### src/rtl/npu_mac_accum.sv
// Signed fixed-point multiply-accumulate engine: one dot product per mac_start, saturated result.
// Define NPU_MAC_ROUND_EN for round-half-up before the fractional shift; default is floor.
module npu_mac_accum #(
  parameter int DATA_WIDTH    = 16,
  parameter int NUM_FRAC_BITS = 10,
  parameter int ACC_WIDTH     = 40
) (
  input  logic                         clk,
  input  logic                         rst,
  input  logic [2:0]                   npu_layer_in_progress,
  input  logic                         mac_start,
  input  logic [8:0]                   mac_len,
  input  logic                         act_valid,
  input  logic signed [DATA_WIDTH-1:0] act_data,
  input  logic signed [DATA_WIDTH-1:0] wgt_data,
  output logic                         act_ready,
  output logic                         mac_busy,
  output logic                         mac_valid,
  output logic signed [DATA_WIDTH-1:0] mac_out,
  output logic                         mac_ovf
);

  localparam int PW = 2 * DATA_WIDTH;
  localparam int RW = ACC_WIDTH + 1;
  localparam logic signed [RW-1:0] SAT_MAX = {{(RW-DATA_WIDTH+1){1'b0}}, {(DATA_WIDTH-1){1'b1}}};
  localparam logic signed [RW-1:0] SAT_MIN = {{(RW-DATA_WIDTH+1){1'b1}}, {(DATA_WIDTH-1){1'b0}}};

  typedef enum logic [1:0] {IDLE, ACCUM, DRAIN, OUT} state_t;

  state_t                 state;
  logic [8:0]             remaining;
  logic signed [PW-1:0]   prod;
  logic                   prod_vld;
  logic signed [ACC_WIDTH-1:0] acc;
  logic                   beat;
  logic signed [RW-1:0]   acc_ext;
  logic signed [RW-1:0]   rounded;
  logic signed [RW-1:0]   shifted;
  logic                   sat_hi;
  logic                   sat_lo;
  logic signed [DATA_WIDTH-1:0] result;

  assign act_ready = (state == ACCUM) && (remaining != 9'd0);
  assign beat      = act_ready && act_valid;

  // One guard bit keeps the rounding increment from ever wrapping the accumulator.
  always_comb begin
    acc_ext = {acc[ACC_WIDTH-1], acc};
`ifdef NPU_MAC_ROUND_EN
    rounded = acc_ext + (RW'(1) << (NUM_FRAC_BITS - 1));
`else
    rounded = acc_ext;
`endif
    shifted = rounded >>> NUM_FRAC_BITS;
    sat_hi  = shifted > SAT_MAX;
    sat_lo  = shifted < SAT_MIN;
    if (sat_hi)      result = SAT_MAX[DATA_WIDTH-1:0];
    else if (sat_lo) result = SAT_MIN[DATA_WIDTH-1:0];
    else             result = shifted[DATA_WIDTH-1:0];
  end

  always_ff @(posedge clk or negedge rst) begin
    if (!rst) begin
      state     <= IDLE;
      remaining <= '0;
      prod      <= '0;
      prod_vld  <= 1'b0;
      acc       <= '0;
      mac_busy  <= 1'b0;
      mac_valid <= 1'b0;
      mac_ovf   <= 1'b0;
      mac_out   <= '0;
    end else begin
      mac_valid <= 1'b0;
      mac_ovf   <= 1'b0;
      if (npu_layer_in_progress == 3'd0) begin
        // Layer abort: drop everything in flight but keep the last published result.
        state     <= IDLE;
        remaining <= '0;
        prod      <= '0;
        prod_vld  <= 1'b0;
        acc       <= '0;
        mac_busy  <= 1'b0;
      end else begin
        prod_vld <= beat;
        if (beat)
          prod <= PW'(act_data) * PW'(wgt_data);
        if (prod_vld)
          acc <= acc + {{(ACC_WIDTH-PW){prod[PW-1]}}, prod};
        case (state)
          IDLE: begin
            mac_busy <= 1'b0;
            if (mac_start) begin
              remaining <= mac_len;
              acc       <= '0;
              prod_vld  <= 1'b0;
              mac_busy  <= 1'b1;
              state     <= (mac_len != 9'd0) ? ACCUM : OUT;
            end
          end
          ACCUM: begin
            if (beat) begin
              remaining <= remaining - 9'd1;
              if (remaining == 9'd1)
                state <= DRAIN;
            end
          end
          DRAIN: begin
            if (!prod_vld)
              state <= OUT;
          end
          OUT: begin
            mac_out   <= result;
            mac_ovf   <= sat_hi || sat_lo;
            mac_valid <= 1'b1;
            state     <= IDLE;
          end
        endcase
      end
    end
  end

endmodule

### config.mk
export PLATFORM = ihp-sg13g2
export DESIGN_NAME = npu_mac_accum
export DESIGN_NICKNAME = d
export VERILOG_FILES = /design/src/rtl/npu_mac_accum.sv
export SDC_FILE = /design/constraint.sdc
export NUM_CORES = 1
export LEC_CHECK = 0
export BUFFER_PORTS_ARGS = -buffer_cell sg13g2_buf_2
export CAP_MARGIN = 0
export CORE_MARGIN = 20
export CORE_UTILIZATION = 50
export DETAILED_ROUTE_END_ITERATION = 8
export HOLD_SLACK_MARGIN = 0.02
export PLACE_DENSITY = 0.66
export SKIP_CTS_REPAIR_TIMING = 1
export SLEW_MARGIN = 20
export SYNTH_ARGS = -nofsm -noshare
export SYNTH_HDL_FRONTEND = slang
export SYNTH_SLANG_ARGS = --single-unit
### constraint.sdc
create_clock -name clk -period 6.1 [get_ports clk]
set_clock_uncertainty 0.1 [all_clocks]
set_input_delay 1.22 -clock clk [delete_from_list [all_inputs] [get_ports clk]]
set_output_delay 1.22 -clock clk [all_outputs]
set_load 0.01 [all_outputs]
==> impl_metrics.csv, run 1 <==
group,metric,value,unit
status,status,"complete, but fails checks",
synth,syn_avg_cell_area,11.3,sq um
clock_tree,clock_tree.root_cell,"sg13g2_buf_8",
pwr,ir_drop,5.72,mV
flow_run,max_cap_viol_count,0,
min_path,min_path_type,"reg -> reg",
setup_path,reg2reg_setup_slack,1.81,ns
sta,post-route-worst-setup-slack,0.725,ns
clock_tree,worstSkewPairLatency,0.30,ns
sta,fmaxAchievable,186,MHz
setup_path,crit_type,"in -> reg",
drt,detail-route-antenna-nets,0,
cells_and_area,layout.nets,3159,
status,failed_checks,"fanout limit",
grt,grt_pass1_wl,111000,um
sta,grt_setup_unrepaired,"false",
drt,firstDrtPassIters,5,
sta,timing.final.max_slew_violations,0,
place,dp_cells,3092,
pwr,power_per_cell_area,225,nW/um^2
sta,setup-tns-final,0,ns
sta,timing.slew.headroom,80.4,%
floorplan,ios,68,
pwr,net_switching_component_of_the_power,3710,uW
grt,pin_count_of_the_biggest_net_entering_global_routing,17,
pwr,power.leakage,2.25,uW
setup_path,critPathLaunch,"wgt_data[1]",
grt,antenna_found_initial,0,
setup_path,crit-reg2reg-capture,"acc[34]",
setup_path,critical_path_required_time,6.17,ns
setup_path,critical_path_launch_point_type,"input pin",
cells_and_area,layout-drive-gt1-share,3.30,%
sta,fin_crit_sh,88.1,%
sta,setup_viol_count_final,0,
setup_path,cpMaxStageDelayCell,"sg13g2_xor2_1",
clock_tree,cts_sinks,103,
floorplan,chipWidth,306,um
cells_and_area,antenna-diode-count,0,
pwr,clock_power_share,7.4,%
place,place_hpwl,57900,um
drt,drt_iter0_markers,1001,
drt,average_routed_wire_per_standard_cell,21.9,um
sta,layout_min_cycle_time,5.38,ns
drt,detail_route.wirelength,68200,um
synth,syn-num-nets,3187,
min_path,min_delay_path_depth,2,
synth,syn_area,35300,sq um
synth,synth_top_cells_by_area,"sg13g2_xnor2_1, sg13g2_dfrbpq_1, sg13g2_nand2_1",
place,io_buffer_count,67,
synth,synth_largest_type_area_fraction,18.9,%
sta,final_hold_viol_count,0,
cells_and_area,finish.cell_count_without_fillers,3118,
floorplan,design.die.area,93500,sq um
synth,ys_ff_latch,103,
floorplan,tap_cells,0,
drt,detail_route.vias_per_cell,6.30,
cells_and_area,layout.cells.most_common_list,"sg13g2_nand2_1, sg13g2_xnor2_1, sg13g2_o21ai_1",
drt,dr_total_vias,19645,
pwr,p_seq_share,18.8,%
pwr,internal_power,4240,uW
setup_path,worstPathMaxFanout,6,
clock_tree,cts.reportedPaths.clkPinSlew,0.03,ns
clock_tree,h-tree-depth,4,
setup_path,cp_data_arrival_time,5.45,ns
place,finalWeightedCongestion,0.509,
setup_path,critical_path.reg2reg.startpoint,"acc[0]",
synth,seq_area_frac_synth,14.3,%
floorplan,start_util,51.0,%
floorplan,fp.coreArea,69200,sq um
clock_tree,cts_buffers,17,
min_path,min_from,"mac_out[1]",
floorplan,chipHeight,306,um
setup_path,timing.reg2reg.worst_path_depth,27,
setup_path,worst_path_buffer_plus_inverter_count,3,
synth,synth.lib_cells_used.distinct,38,
setup_path,worst_path_dominant_cell_family,"compound AO/OA/AOI/OAI gates",
clock_tree,cts_tree,"done",
synth,ys.warnings.count,1,
sta,tightest_slew,0.493,ns
grt,global_route.overflow_total,0,
sta,pins_over_their_fanout_limit,1,
setup_path,endpoint_kind,"flip-flop",
place,place_worst_setup_slack,0.492,ns
cells_and_area,most_common_library_cell_in_the_layout_ignoring_fill_and_taps,"sg13g2_nand2_1",
pwr,combPwrFrac,73.8,%
synth,synthCells,3139,
setup_path,critical-path-max-stage-delay,0.26,ns
synth,netlist.top_cell.by_area,"sg13g2_xnor2_1",
pwr,sw_share,46.7,%
min_path,min_to,"mac_out[1]",
grt,grtUsageTotal,9.36,%
clock_tree,cts_buffer_depth,2,
setup_path,critical-path-top-cell-by-count,"sg13g2_xnor2_1",
floorplan,placementRows,69,
grt,via_count_of_the_first_global_routing_pass,18964,
drt,drc,0,
cells_and_area,area_growth,-0.0103,%
## cell usage after synthesis
cell and count:
sg13g2_xor2_1 150, sg13g2_nor3_2 2, sg13g2_dfrbpq_1 103, sg13g2_or3_1 18, sg13g2_nand2_2 3, sg13g2_nand3b_1 20, sg13g2_nand2b_1 71, sg13g2_nor2_2 1
sg13g2_a221oi_1 29, sg13g2_nor2b_1 42, sg13g2_a21oi_1 206, sg13g2_or4_1 2, sg13g2_o21ai_1 330, sg13g2_nor2_1 267, sg13g2_mux4_1 1, sg13g2_and3_1 15
sg13g2_nor4_1 19, sg13g2_mux2_1 13, sg13g2_a21o_2 1, sg13g2_buf_1 221, sg13g2_nand4_1 60, sg13g2_a21o_1 76, sg13g2_nor4_2 1, sg13g2_or2_1 62
sg13g2_inv_1 89, sg13g2_buf_4 23, sg13g2_buf_16 2, sg13g2_xnor2_1 459, sg13g2_a22oi_1 56, sg13g2_buf_2 55, sg13g2_nand2_1 513, sg13g2_buf_8 15
sg13g2_a21oi_2 7, sg13g2_and4_1 9, sg13g2_and2_1 69, sg13g2_or2_2 1, sg13g2_nand3_1 71, sg13g2_nor3_1 57
## registers in the layout, summed over array words and instances (netlist names)
register,cells
mac_valid,1
mac_out,16
mac_busy,1
prod,32
state,2
remaining,9
prod_vld,1
acc,40
mac_ovf,1
## cell families after synthesis
group,count (synthesis),synth area share (%)
compound gates,705,19.7
simple gates,1303,30.7
xor+xnor,609,25.0
flops,103,14.3
mux,14,0.775
buf+inv,405,9.53
## how the worst max path moves through the flow
stage / endpoint / cells past startpoint
floorplan: prod[30] / 32
global placement: prod[29] / 29
global route: prod[29] / 28
detailed placement: prod[29] / 30
CTS: prod[29] / 30
finish: prod[29] / 29
## stage by stage
step	hold WS [ns]	power, uW	util [%]	area [sq um]
floorplan	0.162	6500	-	35300
global placement	0.171	7200	49.9	34500
detailed placement	0.175	7370	49.9	34500
CTS	0.184	7980	51.0	35300
global route	0.197	8760	51.0	35300
finish	0.180	7960	51.0	35300
## layout make-up
type / count / area [sq um]
flip-flops and latches: 103 / 5050
fillers: 4274 / 33900
inverters: 89 / 484
repair buffers: 269 / 2080
multi-input cells: 2631 / 26900
clock inverters: 9 / 49.0
clock buffers: 17 / 749
## power groups by stage
stage               Combinational (uW)  Sequential (uW)  Clock, uW
floorplan                         5110             1390          0
global placement                  5700             1500          0
CTS                               5880             1500        603
global route                      6600             1530        625
detailed placement                5860             1510          0
finish                            5870             1500        591
## routing by layer
| metal | vias up | track usage (%) | wire, um |
|---|---|---|---|
| Metal5 | - | 0 | 27 |
| Metal4 | 4 | 0.142 | 2870 |
| Metal3 | 485 | 15.8 | 31500 |
| Metal2 | 8840 | 22.2 | 33800 |
| Metal1 | 10316 | - | - |
## worst register-to-register path: cells and delay by family, from the launching register on
kind / cells / stage delay, ns
compound gates: 14 / 1.97
simple gates: 11 / 1.58
flops: 1 / 0.20
xor+xnor: 1 / 0.11
buf+inv: 1 / 0.20
(Power assumes the default switching activity.)
==> run 2: changes to the inputs <==
CORE_ASPECT_RATIO = 0.8   (was default)
==> run 2 against run 1 <==
The run still ends with fanout limit unresolved. Count of clock-buffer cells in the layout stayed put. Combinational power is 2% higher. Sequential cell count stayed put. Die area is 0.14% higher. Clock power is 4.2% higher. Critical path depth stayed put.
==> impl_metrics.csv, run 2 (same netlist as run 1, synthesis figures left out) <==
group,metric,value,unit
status,status,"complete, but fails checks",
status,failed_checks,"fanout limit",
floorplan,start_util,50.8,%
clock_tree,cts_sinks,103,
grt,pin_count_of_the_biggest_net_entering_global_routing,17,
sta,setup-tns-final,0,ns
pwr,p_seq_share,18.5,%
sta,fmaxAchievable,183,MHz
pwr,combPwrFrac,73.9,%
sta,timing.final.max_slew_violations,0,
setup_path,critical_path.reg2reg.startpoint,"prod[0]",
grt,antenna_found_initial,0,
flow_run,max_cap_viol_count,0,
floorplan,fp.coreArea,69500,sq um
sta,timing.slew.headroom,81.1,%
floorplan,chipHeight,278,um
pwr,power.leakage,2.27,uW
sta,final_hold_viol_count,0,
cells_and_area,layout.cells.most_common_list,"sg13g2_nand2_1, sg13g2_xnor2_1, sg13g2_o21ai_1",
sta,grt_setup_unrepaired,"false",
drt,average_routed_wire_per_standard_cell,22.5,um
clock_tree,cts_tree,"done",
floorplan,ios,68,
clock_tree,cts_buffers,17,
setup_path,critical-path-max-stage-delay,0.27,ns
pwr,internal_power,4250,uW
clock_tree,h-tree-depth,4,
drt,detail_route.vias_per_cell,6.34,
place,place_worst_setup_slack,0.391,ns
min_path,min_to,"mac_out[12]",
setup_path,crit_type,"in -> reg",
clock_tree,cts.reportedPaths.clkPinSlew,0.03,ns
setup_path,crit-reg2reg-capture,"acc[34]",
floorplan,chipWidth,337,um
floorplan,tap_cells,0,
cells_and_area,biggestRegsByFlops,"acc (40), prod (32), mac_out (16)",
sta,fin_crit_sh,89.8,%
setup_path,critical_path_required_time,6.09,ns
floorplan,placementRows,62,
setup_path,endpoint_kind,"flip-flop",
min_path,min_path_type,"reg -> reg",
pwr,ir_drop,18.6,mV
min_path,min_delay_path_depth,2,
cells_and_area,filler_cell_count,4286,
drt,dr_total_vias,19768,
cells_and_area,registers.top_by_ff_count,"acc",
setup_path,cp_data_arrival_time,5.47,ns
setup_path,worst_path_dominant_cell_family,"compound AO/OA/AOI/OAI gates",
cells_and_area,multiInputGateArea,26900,sq um
clock_tree,clock_tree.root_cell,"sg13g2_buf_16",
sta,setup_viol_count_final,0,
cells_and_area,seqCellArea,5050,sq um
min_path,min_from,"mac_out[12]",
setup_path,worstPathMaxFanout,8,
sta,pins_over_their_fanout_limit,1,
sta,tightest_slew,0.475,ns
place,finalWeightedCongestion,0.466,
grt,via_count_of_the_first_global_routing_pass,18842,
cells_and_area,layout.nets,3157,
drt,detail_route.wirelength,70300,um
drt,drt_iter0_markers,1101,
place,io_buffer_count,67,
grt,grtUsageTotal,9.68,%
setup_path,cpMaxStageDelayCell,"sg13g2_a22oi_1",
setup_path,critical_path_launch_point_type,"input pin",
cells_and_area,area_growth,0.0103,%
clock_tree,cts_buffer_depth,2,
cells_and_area,most_common_library_cell_in_the_layout_ignoring_fill_and_taps,"sg13g2_nand2_1",
pwr,sw_share,47.5,%
drt,firstDrtPassIters,5,
cells_and_area,largest_register_ffs,40,
grt,global_route.overflow_total,0,
sta,post-route-worst-setup-slack,0.622,ns
setup_path,worst_path_buffer_plus_inverter_count,5,
drt,detail-route-antenna-nets,0,
place,place_hpwl,59300,um
grt,grt_pass1_wl,115000,um
setup_path,reg2reg_setup_slack,1.72,ns
pwr,clock_power_share,7.6,%
drt,drc,0,
cells_and_area,layout-drive-gt1-share,3.31,%
clock_tree,worstSkewPairLatency,0.22,ns
floorplan,design.die.area,93700,sq um
cells_and_area,antenna-diode-count,0,
sta,layout_min_cycle_time,5.48,ns
setup_path,critical-path-top-cell-by-count,"sg13g2_o21ai_1",
pwr,net_switching_component_of_the_power,3850,uW
setup_path,timing.reg2reg.worst_path_depth,27,
pwr,power_per_cell_area,229,nW/um^2
[run 2: cell types whose count changed in the layout (fill, tap and decap cells not counted)]
| cell | delta |
|---|---|
| sg13g2_buf_16 | +1 |
| sg13g2_buf_8 | -1 |
| sg13g2_buf_1 | -2 |
[run 2: per-stage QoR]
| stage | area [sq um] | total power [uW] | util (%) | cells | hold slack, ns |
|---|---|---|---|---|---|
| floorplan | 35300 | 6500 | - | 3139 | 0.162 |
| global placement | 34500 | 7310 | 49.7 | 3090 | 0.175 |
| detailed placement | 34500 | 7480 | 49.7 | 3090 | 0.177 |
| CTS | 35300 | 8130 | 50.8 | 3116 | 0.184 |
| global route | 35300 | 8890 | 50.8 | 3116 | 0.200 |
| finish | 35300 | 8100 | 50.8 | 3116 | 0.179 |
[run 2: worst min-delay path, stage by stage, from the launching register on]
cell and delay [ns]:
sg13g2_dfrbpq_1 0.17, sg13g2_nand2_1 0.04, sg13g2_o21ai_1 0.04
[run 2: area by class of cell]
class,count,share of cell area (%)
multi-input cells,2631,76.2
inverters,89,1.37
flip-flops and latches,103,14.3
clock inverters,9,0.139
repair buffers,267,5.84
clock buffers,17,2.18
[run 2: per-layer routing]
metal / routed length [um] / share of wire (%) / global-route usage, % / up-vias
Metal2: 37100 / 53 / 24.4 / 8799
Metal5: 89 / 0.13 / 0 / -
Metal4: 3440 / 4.9 / 0.173 / 12
Metal3: 29700 / 42 / 15.1 / 643
Metal1: - / - / - / 10314
[run 2: worst max path at each step]
| stage | from | end | slack, ns | cells past startpoint |
|---|---|---|---|---|
| 2_1_floorplan | wgt_data[6] | prod[30] | 1.25 | 32 |
| 3_3_place_gp | act_data[9] | prod[29] | 0.49 | 29 |
| 3_5_place_dp | wgt_data[2] | prod[31] | 0.39 | 31 |
| 4_1_cts | wgt_data[2] | prod[31] | 0.61 | 31 |
| 5_1_grt | wgt_data[2] | prod[31] | 0.08 | 31 |
| 6_report | act_data[0] | prod[31] | 0.62 | 29 |
[run 2: power groups by stage]
stage | clock [uW] | combinational [uW] | sequential (uW)
2_1_floorplan | 0 | 5110 | 1390
3_3_place_gp | 0 | 5810 | 1500
3_5_place_dp | 0 | 5970 | 1510
4_1_cts | 626 | 6000 | 1500
5_1_grt | 648 | 6710 | 1530
6_report | 616 | 5980 | 1500
==> run 3: changes to the inputs <==
CORE_UTILIZATION = 40   (was 50)
PLACE_DENSITY = default   (was 0.66)
==> run 3 against run 2 <==
Power is 0.57% higher. Largest power group unchanged. Die area grew 22%. Sequential share of layout area barely moved. Sequential cell count unchanged. Worst setup slack got worse by 0.056 ns. First-iteration DRC count is 30% lower. The run still ends with fanout limit unresolved. Non-clock buffer count is 4 higher. Utilization down 9.9 points.
==> impl_metrics.csv, run 3 (same netlist as run 1, synthesis figures left out) <==
group,metric,value,unit
status,status,"complete, but fails checks",
status,failed_checks,"fanout limit",
min_path,min_path_type,"reg -> reg",
sta,layout_min_cycle_time,5.53,ns
floorplan,start_util,40.8,%
drt,drt_iter0_markers,768,
cells_and_area,antenna-diode-count,0,
sta,setup_viol_count_final,0,
setup_path,worst_path_buffer_plus_inverter_count,4,
cells_and_area,layout.nets,3161,
pwr,power.leakage,3.31,uW
setup_path,crit_type,"in -> reg",
cells_and_area,most_common_library_cell_in_the_layout_ignoring_fill_and_taps,"sg13g2_nand2_1",
place,dp_cells,3094,
pwr,power_per_cell_area,230,nW/um^2
grt,grt_pass1_wl,114000,um
clock_tree,cts.reportedPaths.clkPinSlew,0.03,ns
sta,setup-tns-final,0,ns
sta,fin_crit_sh,90.7,%
sta,timing.slew.headroom,82.0,%
setup_path,cp_data_arrival_time,5.52,ns
place,place_hpwl,58800,um
grt,pin_count_of_the_biggest_net_entering_global_routing,17,
setup_path,endpoint_kind,"flip-flop",
floorplan,chipHeight,306,um
grt,global_route.overflow_total,0,
cells_and_area,finish.cell_count_without_fillers,3120,
setup_path,critical-path-top-cell-by-count,"sg13g2_o21ai_1",
clock_tree,h-tree-depth,4,
drt,dr_total_vias,19300,
floorplan,tap_cells,0,
sta,timing.final.max_slew_violations,0,
sta,pins_over_their_fanout_limit,1,
cells_and_area,layout.cells.most_common_list,"sg13g2_nand2_1, sg13g2_xnor2_1, sg13g2_o21ai_1",
drt,drc,0,
setup_path,critical-path-max-stage-delay,0.28,ns
floorplan,ios,68,
clock_tree,cts_buffer_depth,2,
grt,grtUsageTotal,7.91,%
sta,grt_setup_unrepaired,"false",
drt,detail-route-antenna-nets,0,
cells_and_area,registers.top_by_ff_count,"acc",
flow_run,max_cap_viol_count,0,
sta,tightest_slew,0.451,ns
clock_tree,cts_buffers,17,
grt,antenna_found_initial,0,
drt,average_routed_wire_per_standard_cell,22.3,um
floorplan,design.die.area,114000,sq um
clock_tree,cts_tree,"done",
cells_and_area,largest_register_ffs,40,
setup_path,critical_path_required_time,6.09,ns
place,finalWeightedCongestion,0.462,
setup_path,worstPathMaxFanout,8,
setup_path,critical_path_launch_point_type,"input pin",
setup_path,worst_path_dominant_cell_family,"compound AO/OA/AOI/OAI gates",
drt,detail_route.wirelength,69600,um
drt,firstDrtPassIters,6,
cells_and_area,area_growth,0.118,%
clock_tree,cts_sinks,103,
sta,fmaxAchievable,181,MHz
cells_and_area,layout-drive-gt1-share,3.37,%
pwr,ir_drop,19.4,mV
sta,final_hold_viol_count,0,
floorplan,chipWidth,372,um
cells_and_area,biggestRegsByFlops,"acc (40), prod (32), mac_out (16)",
place,io_buffer_count,67,
floorplan,fp.coreArea,86500,sq um
clock_tree,clock_tree.root_cell,"sg13g2_buf_16",
setup_path,cpMaxStageDelayCell,"sg13g2_o21ai_1",
clock_tree,worstSkewPairLatency,0.22,ns
drt,detail_route.vias_per_cell,6.19,
floorplan,placementRows,69,
grt,via_count_of_the_first_global_routing_pass,19486,
-- run 3: changes by cell type in the layout (fill, tap and decap cells not counted) --
| cell | delta |
|---|---|
| sg13g2_buf_1 | +2 |
| sg13g2_buf_2 | +1 |
| sg13g2_buf_4 | +1 |
-- run 3: area by class of cell --
class	instances	area, sq um
multi-input cells	2631	26900
flip-flops and latches	103	5050
inverters	89	484
clock buffers	17	771
fillers	5716	51100
clock inverters	9	49.0
repair buffers	271	2100
-- run 3: worst reg2reg max path, stage delays in order, from the launching register on --
cell and delay (ns):
sg13g2_dfrbpq_1 0.20, sg13g2_a21o_1 0.14, sg13g2_a221oi_1 0.22, sg13g2_o21ai_1 0.12, sg13g2_a221oi_1 0.25, sg13g2_nor3_1 0.13, sg13g2_nor4_1 0.19, sg13g2_nor4_1 0.12
sg13g2_o21ai_1 0.11, sg13g2_nand2b_1 0.10, sg13g2_o21ai_1 0.22, sg13g2_a221oi_1 0.11, sg13g2_nor3_2 0.17, sg13g2_or4_1 0.12, sg13g2_nand3_1 0.14, sg13g2_a21o_1 0.15
sg13g2_o21ai_1 0.10, sg13g2_o21ai_1 0.19, sg13g2_o21ai_1 0.16, sg13g2_a21oi_1 0.08, sg13g2_nor2b_1 0.15, sg13g2_a221oi_1 0.07, sg13g2_nand3b_1 0.26, sg13g2_buf_1 0.20
sg13g2_nor4_1 0.15, sg13g2_a21oi_1 0.07, sg13g2_xor2_1 0.11, sg13g2_nor2_1 0.05
-- run 3: metrics by stage --
step	setup slack (ns)	power (uW)	hold WS, ns	utilization, %	instance area [sq um]
after floorplan	1.25	6500	0.162	-	35300
after global placement	0.436	7470	0.174	39.9	34600
after detailed placement	0.393	7550	0.175	39.9	34600
after CTS	0.621	8170	0.182	40.9	35400
after global routing	0.147	8990	0.192	40.9	35400
final	0.566	8150	0.177	40.9	35400
-- run 3: path summary, 6_finish.rpt --
path / depth (start not counted) / from / endpoint / slack (ns)
max in group asynchronous: 5 / rst / prod[26] / 3.85
worst min-delay path: 2 / mac_out[3] / mac_out[3] / 0.18
worst max-delay path: 30 / act_data[1] / prod[31] / 0.57
worst min register to register: 2 / mac_out[3] / mac_out[3] / 0.18
worst max register to register: 27 / acc[0] / acc[34] / 1.80
min in group asynchronous: 2 / rst / acc[36] / 1.31
-- run 3: per-layer routing --
layer | wire, um | GRT usage [%] | up-vias
Metal1 | - | - | 10309
Metal5 | 5 | 0 | -
Metal2 | 33600 | 17.3 | 8702
Metal3 | 34600 | 14.5 | 287
Metal4 | 1350 | 0.00741 | 2
-- run 3: where the power goes --
part	switching, uW	total, uW	internal (uW)
clock	199	609	406
sequential	185	1510	1320
combinational	3510	6030	2530
